This run uses the IHP SG13G2 PDK with a modified .lib file. The gates' delay, capacitance and power values were changed, so the results differ from those of the original IHP SG13G2. The other PDK files (.lef, .gds, wire RC) are unchanged.

**config.mk**
```make
export PLATFORM = ihp-sg13g2
export DESIGN_NAME = receiver_timing_control_flat
export DESIGN_NICKNAME = d
export VERILOG_FILES = /design/src/rtl/receiver_timing_control_if.sv /design/src/rtl/receiver_timing_control.sv /design/src/flat_wrapper.sv
export SDC_FILE = /design/constraint.sdc
export NUM_CORES = 1
export LEC_CHECK = 0
export BUFFER_PORTS_ARGS = -buffer_cell sg13g2_buf_2
export CAP_MARGIN = 15
export CORE_MARGIN = 30
export CORE_UTILIZATION = 55
export CTS_BUF_LIST = sg13g2_buf_16
export DETAILED_ROUTE_END_ITERATION = 8
export LIB_FILES = /design/modified/sg13g2_stdcell_typ_1p20V_25C.lib
export PLACE_DENSITY = 0.78
export SETUP_SLACK_MARGIN = 0.02
export SLEW_MARGIN = 20
export SYNTH_ARGS = -nofsm -noshare
export SYNTH_HDL_FRONTEND = slang
export SYNTH_SLANG_ARGS = --single-unit
export TNS_END_PERCENT = 10
```
**constraint.sdc**
```tcl
create_clock -name BCLK -period 2.45 [get_ports BCLK]
set_clock_uncertainty 0.2 [all_clocks]
set_input_delay 0.49 -clock BCLK [delete_from_list [all_inputs] [get_ports BCLK]]
set_output_delay 0.49 -clock BCLK [all_outputs]
set_load 0.1 [all_outputs]
```
**src/rtl/receiver_timing_control_if.sv**
```systemverilog
// Receiver bus interface: serial line and consumer handshake in, byte and status out.
//   rx            serial line, idle high, asynchronous to BCLK
//   rx_ack        consumer has taken rx_data (pulse or level)
//   rx_data       last received byte, LSB = first data bit
//   data_ready    unread byte present in rx_data
//   framing_error stop bit of last completed frame sampled low
//   overrun_error a frame completed while data_ready was still set
//   rx_busy       frame reception in progress
interface receiver_timing_control_if #(
  parameter int unsigned DATA_BITS = 8
);
  logic                 rx;
  logic                 rx_ack;
  logic [DATA_BITS-1:0] rx_data;
  logic                 data_ready;
  logic                 framing_error;
  logic                 overrun_error;
  logic                 rx_busy;

  // Line/consumer side.
  modport master (
    output rx, rx_ack,
    input  rx_data, data_ready, framing_error, overrun_error, rx_busy
  );

  // Receiver side.
  modport slave (
    input  rx, rx_ack,
    output rx_data, data_ready, framing_error, overrun_error, rx_busy
  );
endinterface

```
**src/rtl/receiver_timing_control.sv**
```systemverilog
// Oversampling serial receiver timing control.
// Synchronizes rx, finds the start bit at its mid-point, samples each data and
// stop bit once per bit time, and publishes the byte with ready/error flags.
// Ports:
//   BCLK  oversampling clock (OVERSAMPLE cycles per bit)
//   RST   asynchronous active-high reset
//   bus   receiver_timing_control_if.slave (rx, rx_ack in; rx_data and flags out)
module receiver_timing_control #(
  parameter int unsigned OVERSAMPLE = 16,
  parameter int unsigned DATA_BITS  = 8
) (
  input  logic                       BCLK,
  input  logic                       RST,
  receiver_timing_control_if.slave   bus
);

  localparam int unsigned SCNT_W = $clog2(OVERSAMPLE);
  localparam int unsigned BCNT_W = $clog2(DATA_BITS);

  localparam logic [SCNT_W-1:0] SCNT_HALF = SCNT_W'(OVERSAMPLE / 2 - 1);
  localparam logic [SCNT_W-1:0] SCNT_LAST = SCNT_W'(OVERSAMPLE - 1);
  localparam logic [BCNT_W-1:0] BCNT_LAST = BCNT_W'(DATA_BITS - 1);

  typedef enum logic [2:0] {
    S_IDLE  = 3'd0,
    S_START = 3'd1,
    S_DATA  = 3'd2,
    S_STOP  = 3'd3,
    S_BREAK = 3'd4
  } state_e;

  state_e               state_q, state_d;
  logic [SCNT_W-1:0]    scnt_q, scnt_d;
  logic [BCNT_W-1:0]    bcnt_q, bcnt_d;
  logic [DATA_BITS-1:0] shift_q, shift_d;
  logic [DATA_BITS-1:0] rx_data_q, rx_data_d;
  logic                 ready_q, ready_d;
  logic                 ferr_q, ferr_d;
  logic                 oerr_q, oerr_d;
  logic                 busy_q, busy_d;
  logic [1:0]           sync_q;
  logic                 rx_s;

  // Two-flop synchronizer; resets to the idle (high) line level.
  always_ff @(posedge BCLK or posedge RST) begin
    if (RST) begin
      sync_q <= 2'b11;
    end else begin
      sync_q <= {sync_q[0], bus.rx};
    end
  end

  assign rx_s = sync_q[1];

  // State and datapath registers.
  always_ff @(posedge BCLK or posedge RST) begin
    if (RST) begin
      state_q   <= S_IDLE;
      scnt_q    <= '0;
      bcnt_q    <= '0;
      shift_q   <= '0;
      rx_data_q <= '0;
      ready_q   <= 1'b0;
      ferr_q    <= 1'b0;
      oerr_q    <= 1'b0;
      busy_q    <= 1'b0;
    end else begin
      state_q   <= state_d;
      scnt_q    <= scnt_d;
      bcnt_q    <= bcnt_d;
      shift_q   <= shift_d;
      rx_data_q <= rx_data_d;
      ready_q   <= ready_d;
      ferr_q    <= ferr_d;
      oerr_q    <= oerr_d;
      busy_q    <= busy_d;
    end
  end

  // Next-state and output logic.
  always_comb begin
    state_d   = state_q;
    scnt_d    = scnt_q;
    bcnt_d    = bcnt_q;
    shift_d   = shift_q;
    rx_data_d = rx_data_q;
    ready_d   = ready_q;
    ferr_d    = ferr_q;
    oerr_d    = oerr_q;

    // Consumer acknowledge; a completing frame below takes priority.
    if (bus.rx_ack) begin
      ready_d = 1'b0;
      oerr_d  = 1'b0;
    end

    case (state_q)
      S_IDLE: begin
        if (!rx_s) begin
          state_d = S_START;
          scnt_d  = '0;
        end
      end

      // Re-check the line at the start bit mid-point to reject glitches.
      S_START: begin
        if (scnt_q == SCNT_HALF) begin
          scnt_d = '0;
          if (!rx_s) begin
            state_d = S_DATA;
            bcnt_d  = '0;
          end else begin
            state_d = S_IDLE;
          end
        end else begin
          scnt_d = scnt_q + SCNT_W'(1);
        end
      end

      // Bits arrive LSB first, so shifting in at the MSB leaves the byte right-aligned.
      S_DATA: begin
        if (scnt_q == SCNT_LAST) begin
          scnt_d  = '0;
          shift_d = {rx_s, shift_q[DATA_BITS-1:1]};
          if (bcnt_q == BCNT_LAST) begin
            state_d = S_STOP;
          end else begin
            bcnt_d = bcnt_q + BCNT_W'(1);
          end
        end else begin
          scnt_d = scnt_q + SCNT_W'(1);
        end
      end

      S_STOP: begin
        if (scnt_q == SCNT_LAST) begin
          scnt_d    = '0;
          rx_data_d = shift_q;
          ferr_d    = !rx_s;
          ready_d   = 1'b1;
          oerr_d    = ready_q && !bus.rx_ack;
          state_d   = rx_s ? S_IDLE : S_BREAK;
        end else begin
          scnt_d = scnt_q + SCNT_W'(1);
        end
      end

      // Held-low line after a bad stop bit; wait for idle before rearming.
      S_BREAK: begin
        if (rx_s) begin
          state_d = S_IDLE;
        end
      end

      default: begin
        state_d = S_IDLE;
      end
    endcase

    busy_d = (state_d != S_IDLE);
  end

  assign bus.rx_data       = rx_data_q;
  assign bus.data_ready    = ready_q;
  assign bus.framing_error = ferr_q;
  assign bus.overrun_error = oerr_q;
  assign bus.rx_busy       = busy_q;

endmodule

```
**src/flat_wrapper.sv**
```systemverilog
// flat-port wrapper written by rule: the top's interface ports become plain ports
module receiver_timing_control_flat 
#(
  parameter int unsigned OVERSAMPLE = 16,
  parameter int unsigned DATA_BITS  = 8
)
  (BCLK, RST, bus_rx, bus_rx_ack, bus_rx_data, bus_data_ready, bus_framing_error, bus_overrun_error, bus_rx_busy);
  receiver_timing_control_if #(.DATA_BITS(DATA_BITS)) bus_i ();
  input  logic BCLK;
  input  logic RST;
  input wire logic [$bits(bus_i.rx)-1:0] bus_rx;
  input wire logic [$bits(bus_i.rx_ack)-1:0] bus_rx_ack;
  output wire logic [$bits(bus_i.rx_data)-1:0] bus_rx_data;
  output wire logic [$bits(bus_i.data_ready)-1:0] bus_data_ready;
  output wire logic [$bits(bus_i.framing_error)-1:0] bus_framing_error;
  output wire logic [$bits(bus_i.overrun_error)-1:0] bus_overrun_error;
  output wire logic [$bits(bus_i.rx_busy)-1:0] bus_rx_busy;
  assign bus_i.rx = bus_rx;
  assign bus_i.rx_ack = bus_rx_ack;
  assign bus_rx_data = bus_i.rx_data;
  assign bus_data_ready = bus_i.data_ready;
  assign bus_framing_error = bus_i.framing_error;
  assign bus_overrun_error = bus_i.overrun_error;
  assign bus_rx_busy = bus_i.rx_busy;
  receiver_timing_control #(.OVERSAMPLE(OVERSAMPLE), .DATA_BITS(DATA_BITS)) u_core (.BCLK(BCLK), .RST(RST), .bus(bus_i));
endmodule
```
**ihp-sg13g2_excerpts/config.mk**
```make
# Some lines of ihp-sg13g2/config.mk
# The design's config.mk overrides what is set with ?=.
export DONT_USE_CELLS += \
sg13g2_lgcp_1 \
sg13g2_sighold \
sg13g2_slgcp_1 \
sg13g2_dfrbp_2
export MIN_ROUTING_LAYER    ?= Metal2
export MAX_ROUTING_LAYER    ?= Metal5
```
**ihp-sg13g2_excerpts/tech.lef**
```lef
# Some lines of ihp-sg13g2/lef/sg13g2_tech.lef
LAYER Metal2
  TYPE ROUTING ;
  DIRECTION VERTICAL ;
  PITCH 0.48 ;
  WIDTH 0.20 ;
END Metal2
LAYER Metal3
  TYPE ROUTING ;
  DIRECTION HORIZONTAL ;
  PITCH 0.42 ;
  WIDTH 0.20 ;
END Metal3
LAYER Metal4
  TYPE ROUTING ;
  DIRECTION VERTICAL ;
  PITCH 0.48 ;
  WIDTH 0.20 ;
END Metal4
LAYER Metal5
  TYPE ROUTING ;
  DIRECTION HORIZONTAL ;
  PITCH 0.42 ;
  WIDTH 0.20 ;
END Metal5
# Some lines of ihp-sg13g2/lef/sg13g2_stdcell.lef
SITE CoreSite
  CLASS CORE ;
  SIZE 0.48 BY 3.78 ;
END CoreSite
```
**ihp-sg13g2_excerpts/setRC.tcl**
```tcl
# Some lines of ihp-sg13g2/setRC.tcl
# Resistance in kohm and capacitance in pF, per um of wire. Final timing uses extracted values instead.
set_layer_rc -layer Metal2 -resistance 2.53519E-03 -capacitance 1.69121E-04
set_layer_rc -layer Metal3 -resistance 1.54329E-03 -capacitance 1.82832E-04
set_layer_rc -layer Metal4 -resistance 6.31424E-04 -capacitance 1.66454E-04
set_layer_rc -layer Metal5 -resistance 6.84051E-04 -capacitance 8.57431E-05
set_wire_rc -signal -resistance 2.07259E-03 -capacitance 1.73072E-04
set_wire_rc -clock -resistance 2.48603E-03 -capacitance 1.44812E-04
```
**ihp-sg13g2_excerpts/modified/cells.lib**
```liberty
/* modified .lib: these are not the original PDK's values */
/* An excerpt, not the whole library; the values are the modified ones that the flow read. Cells:
   for some kinds of gate, the type with the most instances after synthesis (run 1). It also covers
   part of the worst setup path after layout (run 1). Delay tables are given for some arcs of that
   path, cut to the rows and columns near its slews and loads. The other tables are samples, cut to
   their first index points. Everything else is left out. */
/* /design/modified/sg13g2_stdcell_typ_1p20V_25C.lib (modified) */
library (sg13g2_stdcell_typ_1p20V_25C) {
  delay_model : table_lookup;
  capacitive_load_unit (1,pf);
  leakage_power_unit : "1pW";
  time_unit : "1ns";
  voltage_unit : "1V";
  nom_voltage : 1.2;
  power_lut_template (POWER_7x7ds1) {
    variable_1 : input_transition_time;
    variable_2 : total_output_net_capacitance;
  }
  lu_table_template (TIMING_DELAY_7x7ds1) {
    variable_1 : input_net_transition;
    variable_2 : total_output_net_capacitance;
  }
  power_lut_template (passive_POWER_7x1ds1) {
    variable_1 : input_transition_time;
  }
  cell (sg13g2_a21oi_1) {
    area : 9.072;
    cell_leakage_power : 64.1071;
    pin (Y) {
      direction : "output";
      function : "!((A1*A2)+B1)";
      timing () {
        related_pin : "A1";
        timing_sense : negative_unate;
        timing_type : combinational;
        cell_rise (TIMING_DELAY_7x7ds1) {
          index_1 ("0.0186, 0.0966, 0.174");
          index_2 ("0.001, 0.0234");
          values ( \
            "0.0600451, 0.22874", \
            "0.0929892, 0.270287", \
            "0.111023, 0.305219" \
          );
        }
      }
      internal_power () {
        related_pin : "B1";
        rise_power (POWER_7x7ds1) {
          index_1 ("0.0186, 0.0966, 0.174");
          index_2 ("0.001, 0.0234, 0.039");
          values ( \
            "0.00343946, 0.0041257, 0.0040624", \
            "0.00334829, 0.00374402, 0.00381768", \
            "0.00358447, 0.00362661, 0.00371787" \
          );
        }
      }
    }
    pin (A1) {
      direction : "input";
      capacitance : 0.00412907;
      rise_capacitance : 0.00409071;
      fall_capacitance : 0.00416743;
    }
    pin (A2) {
      direction : "input";
      capacitance : 0.0041778;
      rise_capacitance : 0.00424127;
      fall_capacitance : 0.00411433;
    }
    pin (B1) {
      direction : "input";
      capacitance : 0.00394326;
      rise_capacitance : 0.00403986;
      fall_capacitance : 0.00384667;
    }
  }
  cell (sg13g2_and4_1) {
    area : 14.5152;
    cell_leakage_power : 94.1836;
    pin (X) {
      direction : "output";
      function : "(A*B*C*D)";
      timing () {
        related_pin : "A";
        timing_sense : positive_unate;
        timing_type : combinational;
        cell_rise (TIMING_DELAY_7x7ds1) {
          index_1 ("0.0186, 0.0966, 0.174");
          index_2 ("0.001, 0.0234, 0.039");
          values ( \
            "0.118334, 0.204516, 0.251907", \
            "0.149614, 0.23651, 0.283816", \
            "0.175162, 0.263011, 0.310632" \
          );
        }
      }
    }
    pin (A) {
      direction : "input";
      capacitance : 0.00286742;
      rise_capacitance : 0.00285124;
      fall_capacitance : 0.0028836;
    }
    pin (B) {
      direction : "input";
      capacitance : 0.00301991;
      rise_capacitance : 0.00306161;
      fall_capacitance : 0.00297819;
    }
    pin (C) {
      direction : "input";
      capacitance : 0.00301434;
      rise_capacitance : 0.00306731;
      fall_capacitance : 0.00296137;
    }
    pin (D) {
      direction : "input";
      capacitance : 0.00302397;
      rise_capacitance : 0.00308837;
      fall_capacitance : 0.00295956;
    }
  }
  cell (sg13g2_buf_1) {
    area : 7.2576;
    pin (X) {
      direction : "output";
      function : "A";
      timing () {
        related_pin : "A";
        timing_sense : positive_unate;
        timing_type : combinational;
        cell_fall (TIMING_DELAY_7x7ds1) {
          index_1 ("0.174, 0.3294");
          index_2 ("0.001, 0.0234, 0.039, 0.0648");
          values ( \
            "0.133885, 0.207599, 0.252123, 0.325266", \
            "0.168561, 0.247128, 0.291531, 0.364755" \
          );
        }
      }
    }
    pin (A) {
      direction : "input";
      capacitance : 0.00262553;
      rise_capacitance : 0.00265957;
      fall_capacitance : 0.0025915;
    }
  }
  cell (sg13g2_buf_2) {
    area : 9.072;
    cell_leakage_power : 132.528;
    pin (X) {
      direction : "output";
      function : "A";
    }
    pin (A) {
      direction : "input";
      capacitance : 0.00303834;
      rise_capacitance : 0.00308908;
      fall_capacitance : 0.0029876;
    }
  }
  cell (sg13g2_dfrbpq_1) {
    area : 48.9888;
    cell_leakage_power : 280.784;
    pin (Q) {
      direction : "output";
      function : "IQ";
      timing () {
        related_pin : "CLK";
        timing_sense : non_unate;
        timing_type : rising_edge;
        cell_rise (TIMING_DELAY_7x7ds1) {
          index_1 ("0.0186, 0.0966");
          index_2 ("0.0234, 0.039");
          values ( \
            "0.194969, 0.233087", \
            "0.228538, 0.266758" \
          );
        }
      }
    }
    pin (CLK) {
      direction : "input";
      capacitance : 0.0026035;
      rise_capacitance : 0.00279119;
      fall_capacitance : 0.00238453;
      internal_power () {
        rise_power (passive_POWER_7x1ds1) {
          index_1 ("0.0186, 0.0966, 0.174");
          values ( \
            "0.0177853, 0.0171634, 0.0172059" \
          );
        }
      }
    }
    pin (D) {
      direction : "input";
      capacitance : 0.00133444;
      rise_capacitance : 0.00132496;
      fall_capacitance : 0.00134394;
    }
    pin (RESET_B) {
      direction : "input";
      capacitance : 0.00478146;
      rise_capacitance : 0.00479079;
      fall_capacitance : 0.00477368;
    }
    ff (IQ,IQN) {
      clear : "RESET_B'";
      clocked_on : "CLK";
      next_state : "D";
    }
  }
  cell (sg13g2_inv_1) {
    area : 5.4432;
    cell_leakage_power : 37.1719;
    pin (Y) {
      direction : "output";
      function : "!(A)";
      timing () {
        related_pin : "A";
        timing_sense : negative_unate;
        timing_type : combinational;
        cell_rise (TIMING_DELAY_7x7ds1) {
          index_1 ("0.0186, 0.0966");
          index_2 ("0.001, 0.0234, 0.039");
          values ( \
            "0.0234438, 0.0967825, 0.146076", \
            "0.0454101, 0.145212, 0.19647" \
          );
        }
      }
    }
    pin (A) {
      direction : "input";
      capacitance : 0.0041578;
      rise_capacitance : 0.00423284;
      fall_capacitance : 0.00408278;
    }
  }
  cell (sg13g2_mux2_1) {
    area : 18.144;
    cell_leakage_power : 199.535;
    pin (X) {
      direction : "output";
      function : "(!S*A0)+(S*A1)";
      timing () {
        related_pin : "A0";
        timing_sense : positive_unate;
        timing_type : combinational;
        cell_rise (TIMING_DELAY_7x7ds1) {
          index_1 ("0.0186, 0.0966");
          index_2 ("0.001, 0.0234, 0.039");
          values ( \
            "0.0762072, 0.144328, 0.187146", \
            "0.110464, 0.178905, 0.221816" \
          );
        }
      }
      internal_power () {
        related_pin : "S";
        rise_power (POWER_7x7ds1) {
          index_1 ("0.0186, 0.0966, 0.174");
          index_2 ("0.001, 0.0234");
          values ( \
            "0.00925831, 0.00964652", \
            "0.00916514, 0.00953366", \
            "0.00913331, 0.00942962" \
          );
        }
      }
    }
    pin (A0) {
      direction : "input";
      capacitance : 0.00272494;
      rise_capacitance : 0.00276655;
      fall_capacitance : 0.00268332;
    }
    pin (A1) {
      direction : "input";
      capacitance : 0.00282692;
      rise_capacitance : 0.00286836;
      fall_capacitance : 0.00278547;
    }
    pin (S) {
      direction : "input";
      capacitance : 0.0049493;
      rise_capacitance : 0.00499466;
      fall_capacitance : 0.00490395;
    }
  }
  cell (sg13g2_nand2b_1) {
    area : 9.072;
    cell_leakage_power : 99.0359;
    pin (Y) {
      direction : "output";
      function : "!(!A_N*B)";
    }
    pin (A_N) {
      direction : "input";
      capacitance : 0.00239913;
      rise_capacitance : 0.00243115;
      fall_capacitance : 0.00236712;
    }
    pin (B) {
      direction : "input";
      capacitance : 0.00323715;
      rise_capacitance : 0.00336377;
      fall_capacitance : 0.00311053;
    }
  }
  cell (sg13g2_nand3_1) {
    area : 9.072;
    pin (Y) {
      direction : "output";
      function : "!(A*B*C)";
      timing () {
        related_pin : "B";
        timing_sense : negative_unate;
        timing_type : combinational;
        cell_fall (TIMING_DELAY_7x7ds1) {
          index_1 ("0.0966, 0.174");
          index_2 ("0.001, 0.0234");
          values ( \
            "0.124502, 0.350212", \
            "0.151406, 0.399739" \
          );
        }
      }
    }
    pin (A) {
      direction : "input";
      capacitance : 0.00308135;
      rise_capacitance : 0.00311984;
      fall_capacitance : 0.00304287;
    }
    pin (B) {
      direction : "input";
      capacitance : 0.00322015;
      rise_capacitance : 0.00333295;
      fall_capacitance : 0.00310735;
    }
    pin (C) {
      direction : "input";
      capacitance : 0.00318771;
      rise_capacitance : 0.00331727;
      fall_capacitance : 0.00305816;
    }
  }
  cell (sg13g2_nand4_1) {
    area : 10.8864;
    pin (Y) {
      direction : "output";
      function : "!(A*B*C*D)";
      timing () {
        related_pin : "C";
        timing_sense : negative_unate;
        timing_type : combinational;
        cell_rise (TIMING_DELAY_7x7ds1) {
          index_1 ("0.0966, 0.174, 0.3294");
          index_2 ("0.001, 0.0234");
          values ( \
            "0.101563, 0.222299", \
            "0.130012, 0.278469", \
            "0.168003, 0.367614" \
          );
        }
      }
    }
    pin (A) {
      direction : "input";
      capacitance : 0.003072;
      rise_capacitance : 0.00310564;
      fall_capacitance : 0.00303835;
    }
    pin (B) {
      direction : "input";
      capacitance : 0.00322106;
      rise_capacitance : 0.00332447;
      fall_capacitance : 0.00311765;
    }
    pin (C) {
      direction : "input";
      capacitance : 0.0032411;
      rise_capacitance : 0.00335811;
      fall_capacitance : 0.0031241;
    }
    pin (D) {
      direction : "input";
      capacitance : 0.00320929;
      rise_capacitance : 0.00333976;
      fall_capacitance : 0.00307884;
    }
  }
  cell (sg13g2_nor3_1) {
    area : 9.072;
    cell_leakage_power : 40.8862;
    pin (Y) {
      direction : "output";
      function : "!(A+B+C)";
    }
    pin (A) {
      direction : "input";
      capacitance : 0.00409493;
      rise_capacitance : 0.00403938;
      fall_capacitance : 0.00415048;
    }
    pin (B) {
      direction : "input";
      capacitance : 0.00411027;
      rise_capacitance : 0.0040972;
      fall_capacitance : 0.00412336;
    }
    pin (C) {
      direction : "input";
      capacitance : 0.00394231;
      rise_capacitance : 0.0040476;
      fall_capacitance : 0.00383702;
    }
  }
  cell (sg13g2_nor4_2) {
    area : 21.7728;
    pin (Y) {
      direction : "output";
      function : "!(A+B+C+D)";
      timing () {
        related_pin : "C";
        timing_sense : negative_unate;
        timing_type : combinational;
        cell_rise (TIMING_DELAY_7x7ds1) {
          index_1 ("0.0186, 0.0966, 0.174, 0.3294");
          index_2 ("0.001, 0.0468, 0.078");
          values ( \
            "0.13266, 0.531434, 0.798875", \
            "0.166989, 0.569312, 0.837562", \
            "0.190066, 0.60453, 0.873126", \
            "0.223165, 0.67589, 0.947008" \
          );
        }
      }
    }
    pin (A) {
      direction : "input";
      capacitance : 0.00783208;
      rise_capacitance : 0.0077416;
      fall_capacitance : 0.00792254;
    }
    pin (B) {
      direction : "input";
      capacitance : 0.00777534;
      rise_capacitance : 0.00775174;
      fall_capacitance : 0.00779892;
    }
    pin (C) {
      direction : "input";
      capacitance : 0.007714;
      rise_capacitance : 0.0077522;
      fall_capacitance : 0.0076758;
    }
    pin (D) {
      direction : "input";
      capacitance : 0.0075262;
      rise_capacitance : 0.0077774;
      fall_capacitance : 0.00727499;
    }
  }
  cell (sg13g2_o21ai_1) {
    area : 9.072;
    cell_leakage_power : 77.2504;
    pin (Y) {
      direction : "output";
      function : "!((A1+A2)*B1)";
      timing () {
        related_pin : "A2";
        timing_sense : negative_unate;
        timing_type : combinational;
        cell_fall (TIMING_DELAY_7x7ds1) {
          index_1 ("0.0966, 0.174, 0.3294, 0.6408");
          index_2 ("0.001, 0.0234");
          values ( \
            "0.0900945, 0.242987", \
            "0.108391, 0.284619", \
            "0.130035, 0.351661", \
            "0.152503, 0.452781" \
          );
        }
      }
    }
    pin (A1) {
      direction : "input";
      capacitance : 0.00411329;
      rise_capacitance : 0.0042263;
      fall_capacitance : 0.00400028;
    }
    pin (A2) {
      direction : "input";
      capacitance : 0.00407553;
      rise_capacitance : 0.0043036;
      fall_capacitance : 0.00384747;
    }
    pin (B1) {
      direction : "input";
      capacitance : 0.00391575;
      rise_capacitance : 0.00402554;
      fall_capacitance : 0.00380596;
    }
  }
  cell (sg13g2_or4_1) {
    area : 14.5152;
    cell_leakage_power : 107.975;
    pin (X) {
      direction : "output";
      function : "(A+B+C+D)";
      timing () {
        related_pin : "A";
        timing_sense : positive_unate;
        timing_type : combinational;
        cell_rise (TIMING_DELAY_7x7ds1) {
          index_1 ("0.0186, 0.0966");
          index_2 ("0.001, 0.0234");
          values ( \
            "0.0776825, 0.15777", \
            "0.127224, 0.207136" \
          );
        }
      }
    }
    pin (A) {
      direction : "input";
      capacitance : 0.00245846;
      rise_capacitance : 0.00247097;
      fall_capacitance : 0.00244595;
    }
    pin (B) {
      direction : "input";
      capacitance : 0.00237229;
      rise_capacitance : 0.00240564;
      fall_capacitance : 0.00233896;
    }
    pin (C) {
      direction : "input";
      capacitance : 0.00234117;
      rise_capacitance : 0.0023896;
      fall_capacitance : 0.00229275;
    }
    pin (D) {
      direction : "input";
      capacitance : 0.00226318;
      rise_capacitance : 0.00236224;
      fall_capacitance : 0.00216411;
    }
  }
  cell (sg13g2_xnor2_1) {
    area : 14.5152;
    cell_leakage_power : 87.6452;
    pin (Y) {
      direction : "output";
      function : "!(A^B)";
      timing () {
        related_pin : "A";
        timing_sense : non_unate;
        timing_type : combinational;
        cell_rise (TIMING_DELAY_7x7ds1) {
          index_1 ("0.0186, 0.0966");
          index_2 ("0.001, 0.0234, 0.039");
          values ( \
            "0.0674512, 0.231155, 0.34267", \
            "0.101603, 0.271043, 0.38301" \
          );
        }
      }
    }
    pin (A) {
      direction : "input";
      capacitance : 0.00708346;
      rise_capacitance : 0.00712527;
      fall_capacitance : 0.00704164;
    }
    pin (B) {
      direction : "input";
      capacitance : 0.00641127;
      rise_capacitance : 0.00643811;
      fall_capacitance : 0.00638443;
    }
  }
}
```
# results with the modified .lib
After elaboration in Yosys (flattened, before gate mapping)

Index checks and enable logic that the tools add are counted.

Register bits: 32
Bits in latches: 0
Bits in writable memories: 0
Memory bits (read-only): 0
Bits of input ports: 4
Output and inout bits: 12
Logic and storage cells: 60
Memories: 0

Add/sub/neg operators: 2
Multiply operators: 0
Divide/modulo/power cells: 0
Magnitude comparators: 0
Equal/unequal tests: 12
Shift operators: 0
Muxes and demuxes: 24
Bitwise logic cells: 0
Reductions and logical operators: 12

Operators with widths:

| cell                                          | number |
|---|---|
| 2-to-1 mux 3 bit                              | 11 |
| one-hot mux 3 bit (5 select lines)            | 1 |
| 2-to-1 mux 4 bit                              | 3 |
| one-hot mux 4 bit (3 select lines)            | 1 |
| == test 3 x 2 -> 1 bit, second input constant | 2 |
| == test 3 bit, second input constant          | 2 |
| 2-to-1 mux 1 bit                              | 6 |
| != test 2 bit, second input constant          | 3 |
| one-hot mux 3 bit (2 select lines)            | 1 |
| AND reduction 2 bit                           | 3 |
| nonzero test 3 bit                            | 2 |
| AND reduction 5 bit                           | 1 |
| adder 4 x 1 -> 4 bit, second input constant   | 1 |
| == test 4 x 3 -> 1 bit, second input constant | 1 |
| == test 4 bit, second input constant          | 1 |
| != test 2 x 1 -> 1 bit, second input constant | 2 |
| adder 3 x 1 -> 3 bit, second input constant   | 1 |
| == test 3 x 1 -> 1 bit, second input constant | 1 |
| logical NOT 3 bit                             | 1 |
| logical NOT 1 bit                             | 2 |
| 2-to-1 mux 2 bit                              | 1 |
| nonzero test 2 bit                            | 1 |
| OR reduction 2 bit                            | 1 |
| logical AND 1 bit                             | 1 |

Depth between registers and ports, before layout

Gate-level depths: netlist (run 1).

Word-level depth: 5
Gate-level depth with buffers: 6
Depth with buffers taken out: 4

Worst setup path after synthesis (run 1)

Ideal clock, no wire load.

Kind: reg2reg
From: register u_core.scnt_q[1]
To: register u_core.bcnt_q[2]
Library setup time: 0.116 ns
Arrival time: 1.388 ns
Required time: 2.134 ns
Setup slack: 0.746 ns
Stages on the path, launching flop included: 6
Path buffers: 1
Period minus slack after synthesis: 1.704 ns
Path through: dfrbpq_1 -> nand3_1 -> buf_4 -> nor4_2 -> nand3_1 -> a21oi_1

Cells in the longest elaborated chain, start to end: 3
Elaborated cells on any way between the ends: 5
Those cells by class: 4 x eq/ne; 1 x reduce/logical

RTL lines:

| what                                                           | RTL line                                                       | text |
|---|---|---|
| start: declaration                                             | receiver_timing_control.sv:33                                  | `logic [SCNT_W-1:0] scnt_q, scnt_d;` |
| start signal: assignment                                       | receiver_timing_control.sv:69                                  | `scnt_q <= scnt_d;` |
| == test 4 bit / == test 4 x 3 -> 1 bit (equally long branches) | receiver_timing_control.sv:122, receiver_timing_control.sv:107 |  |
| != test 2 x 1 -> 1 bit (no source line)                        | n/a                                                            |  |
| AND reduction 5 bit (no source line) (*)                       | n/a                                                            |  |
| end signal: assignment                                         | receiver_timing_control.sv:70                                  | `bcnt_q <= bcnt_d;` |
| end: declaration                                               | receiver_timing_control.sv:34                                  | `logic [BCNT_W-1:0] bcnt_q, bcnt_d;` |

Mark *: on every way between the ends. The rest lies on a longest branch, timed or not.
A chain may end at the register's enable or synchronous reset.

Final worst setup path (run 1)

From: register u_core.scnt_q[1]
To: register u_core.bcnt_q[1]

Same word-level chain as after synthesis.

Use of the excerpt's cells after synthesis (run 1)

Cells by type:

| library cell     | number | total area (sq um) |
|---|---|---|
| dfrbpq_1         | 32     | 1567.6 |
| mux2_1           | 17     | 308.4 |
| a21oi_1          | 10     | 90.7 |
| inv_1            | 9      | 49.0 |
| o21ai_1          | 7      | 63.5 |
| nand2b_1         | 6      | 54.4 |
| nand3_1          | 5      | 45.4 |
| nor3_1           | 5      | 45.4 |
| nand4_1          | 3      | 32.7 |
| or4_1            | 2      | 29.0 |
| buf_2            | 2      | 18.1 |
| buf_1            | 2      | 14.5 |
| nor4_2           | 1      | 21.8 |
| and4_1           | 1      | 14.5 |
| xnor2_1          | 1      | 14.5 |
| other types (10) | 20     | 188.7 |
| all cells        | 123    | 2558.3 |

Cell delays on the worst setup path of the routed design (run 1)

With extracted wires. A load is pins plus wire; the timer also models wire resistance, so a delay can differ from the table's value at that load.

Kind: reg2reg
Clock arrival at the launching flip-flop: 0.2149 ns

Arcs:

| library cell | timing arc | edges      | wire delay to the input (ns) | input slew (ns) | load (pF) | cell delay (ns) | arrival at the output (ns) |
|---|---|---|---|---|---|---|---|
| dfrbpq_1     | CLK->Q     | rise->rise | 0.0000                       | 0.0266          | 0.0308    | 0.2163          | 0.4312 |
| nand3_1      | B->Y       | rise->fall | 0.0004                       | 0.1150          | 0.0095    | 0.2189          | 0.6505 |
| buf_1        | A->X       | fall->fall | 0.0001                       | 0.1740          | 0.0286    | 0.2224          | 0.8730 |
| nor4_2       | C->Y       | fall->rise | 0.0002                       | 0.1216          | 0.0177    | 0.3226          | 1.1959 |
| buf_1        | A->X       | rise->rise | 0.0001                       | 0.3055          | 0.0398    | 0.3089          | 1.5048 |
| o21ai_1      | A2->Y      | rise->fall | 0.0001                       | 0.2134          | 0.0036    | 0.1354          | 1.6404 |
| nand4_1      | C->Y       | fall->rise | 0.0000                       | 0.1468          | 0.0052    | 0.1458          | 1.7863 |

Arrival time: 1.7863 ns
Required time: 2.3431 ns
Setup slack: 0.5567 ns

# results with the modified .lib
==> results of run 1 <==
[cells by family (layout without fill, tap and decap cells)]
logic type      count (synthesis)  count (layout)  share of synthesized area (%)
compound gates                 18              18                          6.525
buf+inv                        14              43                          3.759
flops                          32              32                          61.28
simple gates                   41              41                          15.82
mux                            17              17                          12.06
xor+xnor                        1               1                         0.5674
[metal layers]
layer / up-vias / share of wire (%) / GRT usage (%)
Metal1: 514 / - / -
Metal2: 455 / 55 / 9.461
Metal3: 24 / 43 / 5.597
Metal4: 0 / 2.2 / 0.02850
Metal5: - / 0 / 0
[flip-flops by register name, summed over array words and instances (netlist names)]
register and flops:
u_core.bus.rx_data 8, u_core.shift_q 8, u_core.scnt_q 4, u_core.bcnt_q 3
u_core.state_q 3, u_core.sync_q 2, u_core.bus.data_ready 1, u_core.bus.framing_error 1
u_core.bus.overrun_error 1, u_core.bus.rx_busy 1
[synthesized netlist by cell type (3+ instances only)]
cell	number
nand2b_1	6
nand2_1	6
nor4_1	3
a21oi_1	10
mux2_1	17
o21ai_1	7
nor3_1	5
nor2_1	3
nand3_1	5
nand4_1	3
inv_1	9
dfrbpq_1	32
[through the flow]
stage / util [%] / area (sq um) / setup WS, ns
global route: 72.17 / 3139 / 0.3960
CTS: 72.17 / 3139 / 0.5851
finish: 72.17 / 3139 / 0.5567
floorplan: - / 2558 / 0.7459
global placement: 62.41 / 2714 / 0.5872
detailed placement: 62.41 / 2714 / 0.6051
[final cells by class]
cell class / instances / area (sq um) / share of cell area [%]
repair buffers: 25 / 219.5 / 6.994
clock buffers: 9 / 408.2 / 13.01
flip-flops and latches: 32 / 1568 / 49.94
multi-input cells: 77 / 894.5 / 28.50
inverters: 9 / 48.99 / 1.561
[power by group through the flow]
stage | sequential, mW | clock [mW] | combinational (mW)
floorplan | 1.38 | 0 | 0.163
global placement | 1.36 | 0 | 0.226
detailed placement | 1.37 | 0 | 0.231
CTS | 1.36 | 0.856 | 0.235
global route | 1.37 | 0.873 | 0.254
finish | 1.36 | 0.849 | 0.236
[worst max-delay path, cell delays in order (launching register included)]
cell and delay [ns]:
dfrbpq_1 0.22, nand3_1 0.22, buf_1 0.22, nor4_2 0.32, buf_1 0.31, o21ai_1 0.14, nand4_1 0.15
[final timing paths]
| kind | start | end | slack [ns] | cells past startpoint |
|---|---|---|---|---|
| max in group asynchronous | RST | u_core.scnt_q[0] | 1.11 | 4 |
| worst max-delay path | u_core.scnt_q[1] | u_core.bcnt_q[1] | 0.56 | 6 |
| worst min-delay path | u_core.bus.rx_data[5] | u_core.bus.rx_data[5] | 0.09 | 1 |
| worst max register to register | u_core.scnt_q[1] | u_core.bcnt_q[1] | 0.56 | 6 |
| min in group asynchronous | RST | u_core.state_q[2] | 0.45 | 2 |
| worst min register to register | u_core.bus.rx_data[5] | u_core.bus.rx_data[5] | 0.09 | 1 |
[timing repair]
| item | in CTS | in global routing |
|---|---|---|
| endpoints found under the setup margin | 0 | 0 |
| endpoints found under the hold margin | 1 | 0 |
| hold buffers | 1 | 0 |
==> qor.yml, run 1 <==
outcome:
  status: "complete, no violations"
pwr:
  sw_frac_of_total_pct: 16.32
  power_mw: 2.441
  power_density_nw_per_um2: 777.8
  power.leakage_nw: 82.30
  sequentialPowerShare_pct: 55.6
  ir_drop_uv: 4095
  p_int_mw: 2.043
  pwr-share-clk_pct: 34.8
  pwr-share-comb_pct: 9.7
  switchingPower_mw: 0.3984
cells_and_area:
  area_delta_synth_final_pct: 22.69
  nets: 158
  final_common_cell: "dfrbpq_1"
  antennaDiodeCount: 0
  fillers: 169
  final_layout_size_suffix_gt1_share_pct: 17.76
  stdcell_count: 152
  layout_common_cells: "32 x dfrbpq_1, 17 x mux2_1, 16 x buf_2"
clock_network:
  cts_max_level: 3
  clockRootBuffer: "buf_16"
  cts_sinks: 32
  clock_path_buffers: 2
  clock_latency_ns: 0.21
  cts_tree: "built"
  cts_resized: 0
  cts_setup_buffers: 0
  clkTransAtPathRegs_ns: 0.03
  numCtsBuffers: 9
place:
  dp.final_hpwl_microns: 2978
  gp_congestion: 0.4888
  portBuffers: 15
  dpl.cell_count: 142
drt:
  dr.first_iter.drc_count: 146
  firstDrtPassIters: 4
  vias_per_cell: 6.533
  drc: 0
  ant_nets: 0
  vias: 993
  wl_metal2_microns: 2251
  drt-wirelength-per-cell_microns: 27.15
  metal3_length_microns: 1784
  totalWireLength_microns: 4127
  wl_metal4_microns: 91
global_routing:
  antenna_found_initial: 0
  grt_max_degree: 9
  grt_pass1_wl_microns: 6379
  grt_pass1_vias: 1010
  grt.overflow.total: 0
  track_usage_pct: 3.660
timing:
  setup_viol: 0
  period_needed_ns: 1.893
  timing.fmax_mhz: 528.2
  drv_fanout: 0
  timing.hold.ws_ns: 0.08548
  relSlewSlack_pct: 78.75
  hold_viol: 0
  worst-slew-pin-transition_ns: 0.5329
  finalSetupTns_ns: 0
  rsz0062_at_grt: "no"
  finalMaxSlewViolations: 0
  period_share_pct: 77.28
floorplanning:
  pin_count: 16
  tap-cell-count: 0
  dieHeight_microns: 128.2
  fp.dieW_microns: 128.2
  die_area_sq_um: 16440
  rows: 17
  initial_core_util_pct: 58.82
  core_area_sq_um: 4349
setup_path:
  worst_setup_path_end_kind: "flip-flop"
  cp-start-kind: "flip-flop"
  path_max_fanout: 7
  cp_data_arrival_time_ns: 1.79
  worstPathRequired_ns: 2.34
  critPathKind: "flip-flop to flip-flop"
logic_synthesis:
  avgSynthCellArea_sq_um: 20.80
  ys.flop_type: "dfrbpq_1"
  yosys-top-cells-area: "dfrbpq_1 61%, mux2_1 12%, a21oi_1 3.5%, o21ai_1 2.5%, nand2b_1 2.1%"
  synthDistinctLibCells: 25
  syn_inst: 123
  ys_seq_area_share_pct: 61.28
  syn_nets: 127
  yosys_warnings: 1
  yosys.area.top_type: "dfrbpq_1"
  ys_ff_latch: 32
  yosysTopAreaCellShare_pct: 61.28
  syn_area_sq_um: 2558
worst_hold_path:
  hp-class: "flip-flop to flip-flop"
run:
  max_cap_violations: 0
Note: power is estimated with default switching activity, not from simulation.
==> run 2, diff against run 1 <==
--- a/config.mk
+++ b/config.mk
@@ -8,11 +8,11 @@
 export BUFFER_PORTS_ARGS = -buffer_cell sg13g2_buf_2
 export CAP_MARGIN = 15
 export CORE_MARGIN = 30
-export CORE_UTILIZATION = 55
+export CORE_UTILIZATION = 51
 export CTS_BUF_LIST = sg13g2_buf_16
 export DETAILED_ROUTE_END_ITERATION = 8
 export LIB_FILES = /design/modified/sg13g2_stdcell_typ_1p20V_25C.lib
-export PLACE_DENSITY = 0.78
+export PLACE_DENSITY = 0.76
 export SETUP_SLACK_MARGIN = 0.02
 export SLEW_MARGIN = 20
 export SYNTH_ARGS = -nofsm -noshare
==> constraint.sdc (replaced) <==
create_clock -name BCLK -period 1.7 [get_ports BCLK]
set_clock_uncertainty 0.2 [all_clocks]
set_input_delay 0.34 -clock BCLK [delete_from_list [all_inputs] [get_ports BCLK]]
set_output_delay 0.34 -clock BCLK [all_outputs]
set_load 0.1 [all_outputs]
# results with the modified .lib
==> run 2 against run 1 <==
- critical path depth is the same
- first-iteration DRC count decreased by 62%
- final cell count increased by 9.9%
- cell area increased by 4.3%
==> qor.yml, run 2 (synthesis results as in run 1) <==
outcome:
  status: "complete, no violations"  # unchanged
cells_and_area:
  regArea_sq_um: 1575  # was 1568 sq um
  nets: 166  # was 158
  layout_common_cells: "28 x dfrbpq_1, 19 x buf_2, 17 x mux2_1"  # was 32 x dfrbpq_1, 17 x mux2_1, 16 x buf_2
  antennaDiodeCount: 0  # unchanged
  multi_input_area_sq_um: 921.7  # was 894.5 sq um
  final_common_cell: "dfrbpq_1"  # unchanged
  area_delta_synth_final_pct: 28.01  # was 22.69%
  final_layout_size_suffix_gt1_share_pct: 22.16  # was 17.76%
  fin_util_pct: 68.22  # was 72.17%
  fillers: 219  # was 169
setup_path:
  cp-start-kind: "flip-flop"  # unchanged
  path_buf_inv: 3  # was 2
  critPathMaxStageDelay_ns: 0.22  # was 0.32 ns
  cp_common_cell: "buf_2"  # was buf_1
  path_max_fanout: 6  # was 7
  worstPathRequired_ns: 1.61  # was 2.34 ns
  worst_setup_path_end_kind: "flip-flop"  # unchanged
  cp_cell_sequence: "nand3_1 -> buf_2 -> nor4_2 -> buf_2 -> buf_2 -> mux2_1"  # was nand3_1 -> buf_1 -> nor4_2 -> buf_1 -> o21ai_1 -> nand4_1
  cp_data_arrival_time_ns: 1.56  # was 1.79 ns
  cp_slowest_cell: "buf_2"  # was nor4_2
  critPathKind: "flip-flop to flip-flop"  # unchanged
  critPathTopFamily: "buffers and inverters"  # was simple AND/OR/NAND/NOR gates
drt:
  vias_per_cell: 6.024  # was 6.533
  dr.first_iter.drc_count: 56  # was 146
  drc: 0  # unchanged
  ant_nets: 0  # unchanged
  firstDrtPassIters: 4  # unchanged
  vias: 1006  # was 993
  drt-wirelength-per-cell_microns: 25.38  # was 27.15 microns
  totalWireLength_microns: 4238  # was 4127 microns
global_routing:
  grt_max_degree: 9  # unchanged
  antenna_found_initial: 0  # unchanged
  use_metal3_pct: 5.260  # was 5.597%
  grt_pass1_vias: 1073  # was 1010
  metal2_usage_pct: 9.544  # was 9.461%
  grt_pass1_wl_microns: 6897  # was 6379 microns
  grt.overflow.total: 0  # unchanged
  track_usage_pct: 3.577  # was 3.660%
  grt.busiest_layer: "Metal2"  # unchanged
  use_metal4_pct: 0  # was 0.02850%
floorplanning:
  fp.dieW_microns: 130.8  # was 128.2 microns
  initial_core_util_pct: 53.29  # was 58.82%
  tap-cell-count: 0  # unchanged
  die_area_sq_um: 17120  # was 16440 sq um
  core_area_sq_um: 4801  # was 4349 sq um
  pin_count: 16  # unchanged
  rows: 18  # was 17
  dieHeight_microns: 130.8  # was 128.2 microns
run:
  max_cap_violations: 0  # unchanged
clock_network:
  numCtsBuffers: 9  # unchanged
  cts_max_level: 3  # unchanged
  clockRootBuffer: "buf_16"  # unchanged
  clock_latency_ns: 0.22  # was 0.21 ns
  clock_path_buffers: 2  # unchanged
  cts_sinks: 32  # unchanged
  cts_tree: "built"  # unchanged
  clkTransAtPathRegs_ns: 0.03  # about the same
place:
  dp.final_hpwl_microns: 3097  # was 2978 microns
  gp_congestion: 0.4890  # was 0.4888
  portBuffers: 15  # unchanged
timing:
  worst-slew-pin-transition_ns: 0.2837  # was 0.5329 ns
  setup_viol: 0  # unchanged
  period_needed_ns: 1.651  # was 1.893 ns
  timing.fmax_mhz: 605.6  # was 528.2 MHz
  period_share_pct: 97.13  # was 77.28%
  finalMaxSlewViolations: 0  # unchanged
  rsz0062_at_grt: "yes"  # was no
  drv_fanout: 0  # unchanged
  timing.hold.ws_ns: 0.04524  # was 0.08548 ns
  hold_viol: 0  # unchanged
  relSlewSlack_pct: 88.69  # was 78.75%
pwr:
  power_density_nw_per_um2: 1102  # was 777.8 nW/um^2
  ir_drop_uv: 4811  # was 4095 uV
  power.leakage_nw: 97.10  # was 82.30 nW
worst_hold_path:
  hp-class: "primary input to flip-flop"  # was flip-flop to flip-flop
-- run 2: changes by cell type in the layout (fill, tap and decap cells not counted) --
cell / previous run / this run
buf_1: 8 / 13
buf_2: 16 / 19
dfrbpq_1: 32 / 28
dfrbpq_2: 0 / 4
inv_1: 9 / 16
nand2b_1: 6 / 5
nand2b_2: 1 / 2
nor4_1: 3 / 1
nor4_2: 1 / 3
-- run 2: area by class of cell --
class	instances	share of cell area [%]
flip-flops and latches	32	48.09
multi-input cells	77	28.14
clock buffers	9	12.47
repair buffers	33	8.643
inverters	9	1.496
clock inverters	7	1.163
-- run 2: path summary, 6_finish.rpt --
kind | from | end | slack (ns) | cells after the start
worst max-delay path | u_core.scnt_q[2] | u_core.shift_q[1] | 0.05 | 6
worst min-delay path | bus_rx | u_core.sync_q[0] | 0.05 | 2
worst max register to register | u_core.scnt_q[2] | u_core.shift_q[1] | 0.05 | 6
worst min register to register | u_core.bus.rx_data[7] | u_core.bus.rx_data[7] | 0.09 | 1
max in group asynchronous | RST | u_core.scnt_q[0] | 0.66 | 3
min in group asynchronous | RST | u_core.shift_q[0] | 0.28 | 2
-- run 2: routing by layer --
metal | wire, microns | vias up
Metal2 | 2573 | 451
Metal5 | 0 | -
Metal3 | 1633 | 13
Metal4 | 32 | 0
Metal1 | - | 542
-- run 2: metrics by stage --
step	power (mW)	setup WS [ns]	instances	area [sq um]	TNS, ns
floorplan	2.241	0.03538	123	2564	0
detailed placement	2.335	0.007158	149	2772	0
CTS	3.607	0.02790	166	3237	0
global placement	2.319	0.03201	149	2772	0
global route	3.703	-0.03704	167	3275	-0.1691
finish	3.608	0.04873	167	3275	0
-- run 2: timing repair --
| item | in CTS | in global routing |
|---|---|---|
| setup buffers | 0 | 1 |
| setup endpoints to repair | 6 | 19 |
| gates resized for setup | 1 | 4 |
| pin swaps | 1 | 4 |
| hold buffers | 1 | 0 |
| endpoints found under the hold margin | 1 | 0 |
-- run 2: where the power goes --
part	total (mW)	internal [mW]	switching [mW]
combinational	0.398	0.148	0.250
clock	1.27	0.974	0.297
sequential	1.94	1.87	0.0705
==> run 3, diff against run 2 <==
--- a/config.mk
+++ b/config.mk
@@ -5,6 +5,7 @@
 export SDC_FILE = /design/constraint.sdc
 export NUM_CORES = 1
 export LEC_CHECK = 0
+export ABC_AREA = 1
 export BUFFER_PORTS_ARGS = -buffer_cell sg13g2_buf_2
 export CAP_MARGIN = 15
 export CORE_MARGIN = 30
# results with the modified .lib
==> run 3 against run 2 <==
- worst hold slack better by 0.0032 ns
- highest routed layer unchanged
- critical endpoint is now u_core.bus.overrun_error
- cell area down 4.4%
- routed wire length down 2.9%
- register-to-register slack better by 0.06 ns
- sequential share of layout area up 2.0 points
- synthesized cell count up 18%
- sequential cell count unchanged
- largest cell class unchanged
- clock-buffer cell count unchanged
- via count up 5.5%
==> qor.yml, run 3 <==
timing:
  timing.fmax_mhz: 628.3  # was 605.6 MHz
  period_needed_ns: 1.592  # was 1.651 ns
  period_share_pct: 93.63  # was 97.13%
  finalMaxSlewViolations: 0  # unchanged
  finalWorstSetupSlack_ns: 0.1083  # was 0.04873 ns
  setup_viol: 0  # unchanged
  drv_fanout: 0  # unchanged
  hold_viol: 0  # unchanged
  rsz0062_at_grt: "yes"  # unchanged
  relSlewSlack_pct: 87.55  # was 88.69%
  finalSetupTns_ns: 0  # unchanged
  worst-slew-pin-transition_ns: 0.3122  # was 0.2837 ns
cells_and_area:
  fillers: 221  # was 219
  final_common_cell: "dfrbpq_1"  # unchanged
  nets: 182  # was 166
  regArea_sq_um: 1568  # was 1575 sq um
  final_layout_size_suffix_gt1_share_pct: 18.75  # was 22.16%
  layout_common_cells: "32 x dfrbpq_1, 30 x nand2_1, 19 x inv_1"  # was 28 x dfrbpq_1, 19 x buf_2, 17 x mux2_1
  area_delta_synth_final_pct: 22.93  # was 28.01%
  antennaDiodeCount: 0  # unchanged
  fin_util_pct: 65.68  # was 68.22%
  multi_input_area_sq_um: 827.4  # was 921.7 sq um
  final_cell_area_sq_um: 3132  # was 3275 sq um
pwr:
  pwr-share-comb_pct: 9.7  # was 11.0%
  sequentialPowerShare_pct: 55.4  # was 53.7%
  p_int_mw: 2.931  # was 2.991 mW
  sw_frac_of_total_pct: 15.67  # was 17.11%
  switchingPower_mw: 0.5448  # was 0.6175 mW
  pwr-share-clk_pct: 35.0  # was 35.2%
  power_mw: 3.476  # was 3.608 mW
  power.leakage_nw: 101.4  # was 97.10 nW
  ir_drop_uv: 7011  # was 4811 uV
  power_density_nw_per_um2: 1110  # was 1102 nW/um^2
global_routing:
  grt_pass1_wl_microns: 6602  # was 6897 microns
  track_usage_pct: 3.532  # was 3.577%
  grt.overflow.total: 0  # unchanged
  grt_max_degree: 9  # unchanged
  grt_pass1_vias: 1070  # was 1073
  antenna_found_initial: 0  # unchanged
logic_synthesis:
  yosys_warnings: 1  # unchanged
  synthTopCellsByCount: "32 x dfrbpq_1, 30 x nand2_1, 19 x inv_1"  # was 32 x dfrbpq_1, 17 x mux2_1, 10 x a21oi_1
  syn_inst: 145  # was 123
  yosys-top-cells-area: "dfrbpq_1 62%, nand2_1 8.5%, o21ai_1 5.7%, inv_1 4.1%, a21oi_1 2.8%"  # was dfrbpq_1 61%, mux2_1 12%, a21oi_1 3.5%, o21ai_1 2.5%, nand2b_1 2.1%
  yosysTopAreaCellShare_pct: 61.54  # was 61.28%
  yosys.area.top_type: "dfrbpq_1"  # unchanged
  syn_area_sq_um: 2547  # was 2558 sq um
  syn_nets: 149  # was 127
  synthDistinctLibCells: 23  # was 25
  ys_ff_latch: 32  # unchanged
  yosys.cell_count.top_type: "dfrbpq_1"  # unchanged
  ys_seq_area_share_pct: 61.54  # was 61.28%
  avgSynthCellArea_sq_um: 17.57  # was 20.80 sq um
  ys.flop_type: "dfrbpq_1"  # unchanged
setup_path:
  worstRegToRegCells: 6  # unchanged
  cp_cell_sequence: "inv_1 -> nor3_2 -> nand2_2 -> buf_1 -> nand3_1 -> o21ai_1"  # was nand3_1 -> buf_2 -> nor4_2 -> buf_2 -> buf_2 -> mux2_1
  worst_setup_path_end_kind: "flip-flop"  # unchanged
  timing.rr.start: "u_core.state_q[0]"  # was u_core.scnt_q[2]
  cp_slowest_cell: "nand2_2"  # was buf_2
  cp-start-kind: "flip-flop"  # unchanged
  critPathMaxStageDelay_ns: 0.25  # was 0.22 ns
  cp_data_arrival_time_ns: 1.49  # was 1.56 ns
  critPathKind: "flip-flop to flip-flop"  # unchanged
  worstPathRequired_ns: 1.60  # was 1.61 ns
  r2r_slack_ns: 0.11  # was 0.05 ns
  path_max_fanout: 8  # was 6
  rr_endpoint: "u_core.bus.overrun_error"  # was u_core.shift_q[1]
floorplanning:
  initial_core_util_pct: 53.42  # was 53.29%
  dieHeight_microns: 130.7  # was 130.8 microns
  pin_count: 16  # unchanged
  die_area_sq_um: 17080  # was 17120 sq um
  core_area_sq_um: 4768  # was 4801 sq um
  rows: 18  # unchanged
  tap-cell-count: 0  # unchanged
  fp.dieW_microns: 130.7  # was 130.8 microns
clock_network:
  clockRootBuffer: "buf_16"  # unchanged
  cts_max_level: 3  # unchanged
  clock_path_buffers: 2  # unchanged
  clkTransAtPathRegs_ns: 0.03  # about the same
  numCtsBuffers: 9  # unchanged
  clock_latency_ns: 0.22  # about the same
  cts_tree: "built"  # unchanged
  cts_sinks: 32  # unchanged
drt:
  drc: 0  # unchanged
  drt-wirelength-per-cell_microns: 23.38  # was 25.38 microns
  dr.first_iter.drc_count: 55  # was 56
  ant_nets: 0  # unchanged
  vias: 1061  # was 1006
  vias_per_cell: 6.028  # was 6.024
  firstDrtPassIters: 4  # unchanged
  totalWireLength_microns: 4114  # was 4238 microns
worst_hold_path:
  hold_path_end: "u_core.sync_q[0]"  # unchanged
  hp-class: "primary input to flip-flop"  # unchanged
  min_from: "bus_rx"  # unchanged
  holdPathStages: 2  # unchanged
place:
  portBuffers: 15  # unchanged
  pre_cts_ws_ns: 0.1512  # was 0.007158 ns
  dp.final_hpwl_microns: 3064  # was 3097 microns
  gp_congestion: 0.5046  # was 0.4890
  place_area_sq_um: 2702  # was 2772 sq um
run:
  max_cap_violations: 0  # unchanged
outcome:
  status: "complete, no violations"  # unchanged
run 3: cell count changes after synthesis, moves of 6 or more:
cell / previous run / this run
nand2_1: 6 / 30
mux2_1: 17 / 1
inv_1: 9 / 19
o21ai_1: 7 / 16
nand2b_1: 6 / 0
run 3: layout make-up:
class | instances | share of cell area, %
clock buffer | 9 | 13.04
inverter | 20 | 3.534
multi-input combinational | 90 | 26.42
sequential | 32 | 50.06
timing repair buffer | 25 | 6.953
run 3: worst max-delay path by stage:
stage,from,to,cells past startpoint,slack [ns]
final,u_core.state_q[0],u_core.bus.overrun_error,6,0.11
after detailed placement,u_core.scnt_q[0],u_core.bcnt_q[2],6,0.15
after global routing,u_core.state_q[0],u_core.bus.rx_data[2],6,0.002
after floorplan,u_core.scnt_q[0],u_core.bcnt_q[1],7,0.32
after CTS,u_core.state_q[0],u_core.bus.overrun_error,6,0.11
after global placement,u_core.scnt_q[0],u_core.bus.overrun_error,6,0.23
run 3: per-stage QoR:
step                      std cells  hold WS, ns
after floorplan                 145     -0.03922
after global placement          166     -0.03678
after detailed placement        166     -0.03867
after CTS                       176      0.03780
after global routing            176      0.03368
final                           176      0.04847
run 3: worst max-delay path, delay by kind of cell, from the launching register on:
| family | cells | cell delay, ns |
|---|---|---|
| AND/OR/NAND/NOR | 3 | 0.61 |
| AO/OA/AOI/OAI | 1 | 0.09 |
| flip-flops | 1 | 0.23 |
| buffers and inverters | 2 | 0.36 |
run 3: cell families (layout without fill, tap and decap cells):
family / count (synthesis) / in the layout / share of synthesized area [%]
compound gates: 25 / 25 / 9.046
simple gates: 63 / 63 / 21.94
xor+xnor: 1 / 1 / 0.5698
mux: 1 / 1 / 0.7123
buf+inv: 23 / 54 / 6.197
flops: 32 / 32 / 61.54
run 3: routing by layer:
metal | share of wire, % | vias to the layer above | global-route usage [%] | wire length [microns]
Metal1 | - | 563 | - | -
Metal2 | 58 | 471 | 9.727 | 2392
Metal3 | 39 | 27 | 4.830 | 1591
Metal4 | 3.2 | 0 | 0.1573 | 131
Metal5 | 0 | - | 0 | 0
run 3: power groups by stage:
stage	Clock, mW	Sequential (mW)	Combinational [mW]
global placement	0	1.93	0.319
detailed placement	0	1.94	0.327
global route	1.25	1.93	0.372
CTS	1.23	1.92	0.334
finish	1.22	1.92	0.336
floorplan	0	1.98	0.208
run 3: what timing repair did:
action                                  CTS  global route
hold buffers                              1             0
setup buffers                             0             0
endpoints found under the setup margin    0             3
gates resized for setup                   0             1
endpoints found under the hold margin     1             0
